$ cat src/rtl/ppt_pkg.sv
// Shared types and constants for the PPT pulse-train engine and its register map.
package ppt_pkg;

  localparam int unsigned CNT_W_DEF = 16;

  typedef enum logic [1:0] {
    IDLE = 2'd0,
    RUN  = 2'd1,
    DONE = 2'd2
  } state_t;

  localparam logic [3:0] ADDR_PERIOD_H     = 4'h0;
  localparam logic [3:0] ADDR_PERIOD_L     = 4'h1;
  localparam logic [3:0] ADDR_WIDTH_H      = 4'h2;
  localparam logic [3:0] ADDR_WIDTH_L      = 4'h3;
  localparam logic [3:0] ADDR_COUNT_H      = 4'h4;
  localparam logic [3:0] ADDR_COUNT_L      = 4'h5;
  localparam logic [3:0] ADDR_RUN          = 4'h7;
  localparam logic [3:0] ADDR_COUNT_DONE_H = 4'h8;
  localparam logic [3:0] ADDR_COUNT_DONE_L = 4'h9;
  localparam logic [3:0] ADDR_DONE         = 4'hA;

endpackage

$ cat src/rtl/ppt_phase_cnt.sv
// Phase counter within one pulse period: sync clear, advance enable, wrap at terminal value.
module ppt_phase_cnt #(
  parameter int unsigned CNT_W = 16
) (
  input  logic             clk,
  input  logic             rst,
  input  logic             clr,
  input  logic             en,
  input  logic [CNT_W-1:0] term,
  output logic [CNT_W-1:0] phase,
  output logic             wrap
);

  assign wrap = (phase == term);

  always_ff @(posedge clk) begin
    if (rst) begin
      phase <= '0;
    end else if (clr) begin
      phase <= '0;
    end else if (en) begin
      phase <= wrap ? '0 : phase + 1'b1;
    end
  end

endmodule

$ cat src/rtl/ppt_pulse_gen.sv
// Pulse-train engine: run-edge start, shadowed PERIOD/WIDTH/COUNT, period counting and DONE status.
module ppt_pulse_gen
  import ppt_pkg::*;
#(
  parameter int unsigned CNT_W = CNT_W_DEF
) (
  input  logic             clk,
  input  logic             rst,
  input  logic             ena_i,
  input  logic             run_i,
  input  logic [CNT_W-1:0] period_i,
  input  logic [CNT_W-1:0] width_i,
  input  logic [CNT_W-1:0] count_i,
  output logic             pulse_o,
  output logic             busy_o,
  output logic             done_o,
  output logic [CNT_W-1:0] count_done_o,
  output logic             cfg_err_o
);

  state_t           state_q, state_d;
  logic             run_q;
  logic [CNT_W-1:0] period_s, width_s, count_s;
  logic [CNT_W-1:0] width_eff, phase, cnt_inc, count_done_d;
  logic             wrap, start, load;
  logic             pulse_d, busy_d, done_d, cfg_err_d;

  assign start     = run_i && !run_q && (state_q == IDLE);
  assign width_eff = (width_s > period_s) ? period_s : width_s;
  assign cnt_inc   = count_done_o + 1'b1;

  ppt_phase_cnt #(.CNT_W(CNT_W)) u_phase (
    .clk   (clk),
    .rst   (rst),
    .clr   (ena_i && start),
    .en    (ena_i && (state_q == RUN) && run_i),
    .term  (period_s - 1'b1),
    .phase (phase),
    .wrap  (wrap)
  );

  always_comb begin
    state_d      = state_q;
    load         = 1'b0;
    pulse_d      = pulse_o;
    busy_d       = busy_o;
    done_d       = done_o;
    count_done_d = count_done_o;
    cfg_err_d    = cfg_err_o;
    case (state_q)
      IDLE: begin
        pulse_d = 1'b0;
        busy_d  = 1'b0;
        if (start) begin
          load         = 1'b1;
          count_done_d = '0;
          done_d       = 1'b0;
          if (period_i == '0) begin
            cfg_err_d = 1'b1;
          end else begin
            cfg_err_d = 1'b0;
            busy_d    = 1'b1;
            state_d   = RUN;
          end
        end
      end
      RUN: begin
        if (!run_i) begin
          state_d = IDLE;
          pulse_d = 1'b0;
          busy_d  = 1'b0;
        end else begin
          pulse_d = (phase < width_eff);
          if (wrap) begin
            count_done_d = cnt_inc;
            // count_s == 0 never matches here, so continuous trains just wrap
            if ((count_s != '0) && (cnt_inc == count_s)) begin
              state_d = DONE;
              done_d  = 1'b1;
              busy_d  = 1'b0;
              pulse_d = 1'b0;
            end
          end
        end
      end
      DONE: begin
        if (!run_i) state_d = IDLE;
      end
      default: begin
        state_d = IDLE;
        pulse_d = 1'b0;
        busy_d  = 1'b0;
      end
    endcase
  end

  always_ff @(posedge clk) begin
    if (rst) begin
      state_q      <= IDLE;
      run_q        <= 1'b0;
      period_s     <= '0;
      width_s      <= '0;
      count_s      <= '0;
      pulse_o      <= 1'b0;
      busy_o       <= 1'b0;
      done_o       <= 1'b0;
      count_done_o <= '0;
      cfg_err_o    <= 1'b0;
    end else if (ena_i) begin
      state_q      <= state_d;
      run_q        <= run_i;
      pulse_o      <= pulse_d;
      busy_o       <= busy_d;
      done_o       <= done_d;
      count_done_o <= count_done_d;
      cfg_err_o    <= cfg_err_d;
      if (load) begin
        period_s <= period_i;
        width_s  <= width_i;
        count_s  <= count_i;
      end
    end
  end

endmodule

$ cat config.mk
export PLATFORM = asap7
export DESIGN_NAME = ppt_pulse_gen
export DESIGN_NICKNAME = d
export VERILOG_FILES = /design/src/rtl/ppt_pkg.sv /design/src/rtl/ppt_phase_cnt.sv /design/src/rtl/ppt_pulse_gen.sv
export SDC_FILE = /design/constraint.sdc
export NUM_CORES = 1
export LEC_CHECK = 0
export CORE_AREA = 1 1 13.7 13.9
export CORNER = BC
export CTS_BUF_LIST = BUFx8_ASAP7_75t_R
export DETAILED_ROUTE_END_ITERATION = 8
export DIE_AREA = 0 0 14.7 14.9
export DONT_BUFFER_PORTS = 1
export PLACE_DENSITY_LB_ADDON = 0.2
export SYNTH_ARGS = -nofsm -noshare
export SYNTH_HDL_FRONTEND = slang
export SYNTH_SLANG_ARGS = --single-unit
$ cat constraint.sdc
# times in ps, capacitances in fF
create_clock -name clk -period 540 [get_ports clk]
set_clock_uncertainty 20 [all_clocks]
set_input_delay 108 -clock clk [delete_from_list [all_inputs] [get_ports clk]]
set_output_delay 108 -clock clk [all_outputs]
set_load 5 [all_outputs]
==> key figures, run 1 <==
Layout
  – Layout cell share with drive strength beyond 1: 0.300
  – # nets final: 729
  – Reg area: 25.4 um2
  – Most frequent cells in the layout: DFFHQNx1 (87), AO21x1 (77), INVx1 (76), OA211x2 (63), NAND2x1 (47)
  – Antenna Cells: 0
  – Commonest non-fill, non-tap cell in the layout: DFFHQNx1
  – Multi-input logic area: 54.4 um2
  – Filler cells: 877
  – Syn-to-layout area delta: 1.93%

Worst setup path
  – Worst R2R Setup Slack: 124 ps
  – CP startpoint kind: flip-flop
  – CP max FO: 10
  – Worst path required time: 559 ps
  – CP arrival: 436 ps
  – Worst R2R Path Depth: 11
  – R2r endpoint: pulse_o$_SDFFE_PP0P_
  – Critical path class: reg2reg
  – RR Startpoint: count_done_o[0]$_SDFFE_PP0P_
  – Critical Path End Type: flip-flop

Clock network
  – CTS tree: built
  – Clock sinks: 87
  – CTS clk-pin slew, worst paths: 14 ps
  – Hold_buf cts: 0
  – Setup repair bufs after CTS: 0
  – Cts repair resizes: 0
  – CTS root buffer: BUFx8
  – H-tree level count: 3
  – CTS Buffer Depth: 2
  – Worst skew pair latency: 42 ps
  – Num CTS Buffers: 9

Detailed routing
  – Total wire length: 1870 um
  – Starting DRT DRC Count: 155
  – DRC: 0
  – Routed Antenna Nets: 0
  – WL M2: 732 um
  – DR vias: 6,412
  – M4 WL: 192 um
  – Drt pass-1 iters: 4
  – DR WL M3: 891 um
  – Avg WL per Cell: 2.42 um
  – DR vias/cell: 8.27

Floorplanning
  – Site row count: 47
  – Total core area: 160 um2
  – Effective utilization at floorplan: 0.541
  – Die area: 219 um2
  – I/O pin cnt: 72
  – DIE WIDTH: 14.7 um
  – Vert. Die Dim: 14.9 um

Synth
  – Top FF cell, synth: DFFHQNx1
  – Synthesized area per cell: 0.122 um2
  – Ys async rst share: 0
  – Flops & latches, synth: 87
  – Yosys top cell area share: 0.292
  – Netlist cell types: 43
  – Mapped cell area: 86.8 um2
  – Post-synthesis cell count: 709
  – Area leader, netlist: DFFHQNx1
  – Syn nets: 761
  – Synth warn: 1
  – Seq/Total Area, Yosys: 0.292
  – Top post-synthesis cells by area: DFFHQNx1 (29%), OA211x2 (8.5%), AO21x1 (7.8%)

Placement
  – DP Worst Slack: 97.0 ps
  – RD Place Congestion: 0.566
  – DP Wirelength: 1390 um
  – # port buffers: 0

Power
  – Internal power: 0.505 mW
  – Flop pwr share: 0.378
  – Sw frac: 0.327
  – Net switching power: 0.245 mW
  – Comb pwr share: 0.381
  – VDD IR max: 2.48 mV
  – Pleak: 57.3 nW
  – Clock Power Share: 0.241
  – Power Dens Cells: 8480 nW/um2

Global routing
  – Vias in the first global route: 5,807
  – First-pass GRT wire length: 2910 um
  – Total GRT Usage: 0.104
  – Largest net degree at the start of global routing: 57
  – GRT Residual Overflow: 0

Flow run
  – # Max-Cap Violations: 0

Timing
  – Peak Freq: 2.40 GHz
  – Post-layout min period: 416 ps
  – Period utilization: 0.771
  – Slew Limit Headroom: 0.452
  – RSZ-0062 raised after global routing: false
  – Slew Viols, Final: 0
  – Worst setup margin: 124 ps
  – Setup_tns: 0 ps
  – Fin. Hold Viols: 0
  – Slew @ Worst Pin: 175 ps
  – Setup violators final: 0
  – Min Hold Slack: 25.6 ps

Hold path
  – Hold Crit Endpoint: busy_o$_SDFFE_PP0P_
  – Hold Startpoint: busy_o$_SDFFE_PP0P_
  – HP Class: reg2reg
  – Worst hold stages: 2

Run status
  – Status: completed
-- cell usage after synthesis, drive strengths merged (2+ instances only) --
cell type	n
AND3	47
OR3	42
INV	76
AOI211	2
AO211	3
OA21	23
AND4	12
NAND2	47
NOR2	15
XOR2	18
AO22	6
OA31	2
MAJ	6
NOR3	3
OR4	16
AO221	2
DFFHQN	87
AND2	13
OR5	5
AOI21	21
OA211	63
BUF	46
AO21	78
OR2	9
AND5	7
XNOR2	38
AOI22	4
OAI21	12
-- area by class of cell --
class	instances	area share
clock buffer	10	0.0198
clock inverter	5	0.00676
inverter	76	0.0376
multi-input combinational	500	0.615
sequential	87	0.287
tap	94	0.0310
timing repair buffer	3	0.00297
-- routing by layer --
metal,track usage,vias up,part of all wire
M2,0.242,3513,0.39
M6,0,0,0
M1,-,2446,-
M5,0.0285,0,0.030
M3,0.203,393,0.48
M7,0,-,0
M4,0.0323,60,0.10
-- worst max path at each step --
| stage | startpoint | endpoint | cells past startpoint |
|---|---|---|---|
| 2_1_floorplan | ena_i | u_phase.phase[15]$_SDFFE_PP0P_ | 11 |
| 3_3_place_gp | ena_i | u_phase.phase[15]$_SDFFE_PP0P_ | 11 |
| 3_5_place_dp | ena_i | u_phase.phase[15]$_SDFFE_PP0P_ | 11 |
| 4_1_cts | count_done_o[0]$_SDFFE_PP0P_ | pulse_o$_SDFFE_PP0P_ | 11 |
| 5_1_grt | period_s[7]$_SDFFE_PP0P_ | pulse_o$_SDFFE_PP0P_ | 11 |
| 6_report | count_done_o[0]$_SDFFE_PP0P_ | pulse_o$_SDFFE_PP0P_ | 11 |
-- power groups by stage --
stage / registers, mW / clock network, mW / logic, mW
5_1_grt: 0.285 / 0.190 / 0.297
3_3_place_gp: 0.291 / 0 / 0.281
2_1_floorplan: 0.284 / 0 / 0.274
4_1_cts: 0.284 / 0.182 / 0.285
6_report: 0.284 / 0.181 / 0.286
3_5_place_dp: 0.292 / 0 / 0.284
-- sequential cells by signal, indices dropped and copies added, names as in the netlist, 2 cells and up --
| name | count |
|---|---|
| count_done_o | 16 |
| count_s | 16 |
| period_s | 16 |
| width_s | 16 |
| state_q | 2 |
| u_phase.phase | 16 |
-- worst max-delay path, stage by stage (launching register included) --
cell and delay (ps):
DFFHQNx1 59, OR4x1 51, OR4x2 45, OR3x1 39
OR3x2 36, OR3x2 31, XNOR2x1 12, AND5x2 32
NAND2x1 8, OA211x2 27, OA211x2 25, AO32x1 23
-- metrics by stage --
stage	power [mW]	utilization	instances	cell area [um2]
final	0.750	0.552	775	88.5
after global routing	0.772	0.552	775	88.5
after CTS	0.751	0.552	775	88.5
after detailed placement	0.576	0.537	760	86.1
after global placement	0.573	0.537	760	86.1
after floorplan	0.559	-	709	86.8
-- cells by family after synthesis --
logic type	synth area share
compound gates	0.280
simple gates	0.234
buf+inv	0.0806
flops	0.292
xor+xnor	0.104
fa+ha+maj	0.00907
Note: power is estimated with default switching activity, not from simulation.
==> inputs of run 2 (changes only) <==
Clock period 540 ps to 414 ps, I/O delays scaled along.
==> key figures, run 2 (synthesized netlist as in run 1, its figures left out) <==
Layout
  – Most frequent cells in the layout: DFFHQNx1 (87), INVx1 (77), AO21x1 (77), OA211x2 (63), NAND2x1 (47)
  – # nets final: 750 (+2.9%)
  – Layout cell share with drive strength beyond 1: 0.320 (+0.0205)
  – Antenna Cells: 0 (unchanged)
  – Syn-to-layout area delta: 4.50%
  – Commonest non-fill, non-tap cell in the layout: DFFHQNx1
  – Filler cells: 850 (-3.1%)
  – Final cell count without fillers: 797 (+2.8%)
  – Post-route cell area: 90.7 um2 (+2.5%)
  – Utilization after layout: 0.566 (+0.0139)

Global routing
  – Vias in the first global route: 5,742 (-1.1%)
  – GRT Residual Overflow: 0 (unchanged)
  – First-pass GRT wire length: 2910 um (-0.24%)
  – M2 Use GR: 0.248 (+0.00621)
  – M4 GRT Util: 0.0349 (+0.00257)
  – Total GRT Usage: 0.103 (-0.000550)
  – GRT busiest layer: M2
  – Largest net degree at the start of global routing: 65 (+14%)
  – M3 Use GR: 0.194 (-0.00904)

Worst setup path
  – CP arrival: 392 ps (-44 ps)
  – Critical path class: reg2reg
  – CP startpoint kind: flip-flop
  – Critical path's slowest cell: DFFHQNx1
  – Crit-path leading delay family: simple AND/OR/NAND/NOR gates
  – CP Buf/Inv Count: 1 (+1)
  – Worst path required time: 426 ps (-133 ps)
  – Max stage delay on crit path: 55 ps (-4 ps)
  – Critical Path End Type: flip-flop
  – Crit path cell chain: AND5x1, AND4x1, XNOR2x2, AND3x1, OA21x2, AND5x1, AND3x1, BUFx3, NAND2x1, AO21x1, AOI21x1
  – CP max FO: 8 (-2)

Timing
  – Worst setup margin: 34.3 ps (-89.5 ps)
  – Post-layout min period: 380 ps (-36.5 ps)
  – Peak Freq: 2.63 GHz (+9.6%)
  – Slew Viols, Final: 0 (unchanged)
  – Min Hold Slack: 15.7 ps (-9.95 ps)
  – Slew @ Worst Pin: 150 ps (-25.7 ps)
  – Fin. Hold Viols: 0 (unchanged)
  – Period utilization: 0.917 (+0.146)
  – RSZ-0062 raised after global routing: false
  – Setup_tns: 0 ps (unchanged)
  – Setup violators final: 0 (unchanged)
  – Slew Limit Headroom: 0.532 (+0.0804)

Placement
  – DP Worst Slack: 13.7 ps (-83.3 ps)
  – DP Wirelength: 1400 um (+0.55%)
  – # port buffers: 0 (unchanged)
  – Placed inst area: 88.0 um2 (+2.2%)
  – Cells after DPL: 781 (+2.8%)
  – RD Place Congestion: 0.559 (-1.1%)

Detailed routing
  – DR vias/cell: 8.05 (-2.7%)
  – Routed Antenna Nets: 0 (unchanged)
  – DR WL M3: 867 um (-2.7%)
  – Drt pass-1 iters: 4 (unchanged)
  – WL M2: 741 um (+1.2%)
  – DR vias: 6,413 (+0.016%)
  – Starting DRT DRC Count: 135 (-13%)
  – M4 WL: 193 um (+0.52%)
  – Total wire length: 1860 um (-0.69%)
  – DRC: 0 (unchanged)
  – Avg WL per Cell: 2.33 um (-3.4%)

Clock network
  – Worst skew pair latency: 42 ps (about the same)
  – CTS clk-pin slew, worst paths: 15 ps (about the same)
  – CTS tree: built
  – Num CTS Buffers: 9 (unchanged)
  – Clock sinks: 87 (unchanged)
  – Cts repair resizes: 0 (unchanged)
  – H-tree level count: 3 (unchanged)
  – CTS Buffer Depth: 2 (unchanged)
  – Hold_buf cts: 0 (unchanged)
  – CTS root buffer: BUFx8
  – Setup repair bufs after CTS: 0 (unchanged)

Floorplanning
  – Effective utilization at floorplan: 0.541 (unchanged)
  – Total core area: 160 um2 (unchanged)
  – Die area: 219 um2 (unchanged)
  – Vert. Die Dim: 14.9 um (unchanged)
  – Site row count: 47 (unchanged)
  – I/O pin cnt: 72 (unchanged)
  – DIE WIDTH: 14.7 um (unchanged)

Power
  – Pleak: 60.2 nW (+5.2%)
  – Power Dens Cells: 11,000 nW/um2 (+30%)
  – VDD IR max: 2.85 mV (+15%)
  – Total power: 1.00 mW (+33%)

Run status
  – Status: completed

Hold path
  – HP Class: in2reg

Flow run
  – # Max-Cap Violations: 0 (unchanged)
[run 2: power breakdown]
part / switching (mW) / total, mW / leakage [nW] / internal, mW
Combinational: 0.183 / 0.391 / 44.1 / 0.208
Clock: 0.128 / 0.247 / 1.91 / 0.119
Sequential: 0.0202 / 0.364 / 14.2 / 0.344
[run 2: layer usage]
layer  part of all wire  vias to the layer above
M1                    -                     2489
M2                 0.40                     3512
M3                 0.47                      356
M4                 0.10                       56
M5                0.031                        0
M6                    0                        0
M7                    0                        -
[run 2: area by class of cell]
class                           count  area (um2)  area share
Sequential cell                    87        25.4       0.280
Clock buffer                       10        1.75      0.0193
Clock inverter                      6       0.933      0.0103
Timing Repair Buffer               24        2.16      0.0238
Multi-Input combinational cell    500        54.4       0.600
Inverter                           76        3.32      0.0367
Tap cell                           94        2.74      0.0302
[run 2: worst paths after layout]
path                             from                            to  slack (ps)  cells past startpoint
max reg2reg  period_s[2]$_SDFFE_PP0P_  count_done_o[7]$_SDFFE_PP0P_          34                     11
max          period_s[2]$_SDFFE_PP0P_  count_done_o[7]$_SDFFE_PP0P_          34                     11
min                               rst       state_q[0]$_SDFFE_PP0P_          16                      1
min reg2reg       busy_o$_SDFFE_PP0P_           busy_o$_SDFFE_PP0P_          25                      2
[run 2: worst register-to-register path, stage by stage, from the launching register on]
cell and delay [ps]:
DFFHQNx1 55, AND5x1 47, AND4x1 40, XNOR2x2 26, AND3x1 18, OA21x2 17
AND5x1 37, AND3x1 46, BUFx3 30, NAND2x1 9, AO21x1 17, AOI21x1 8
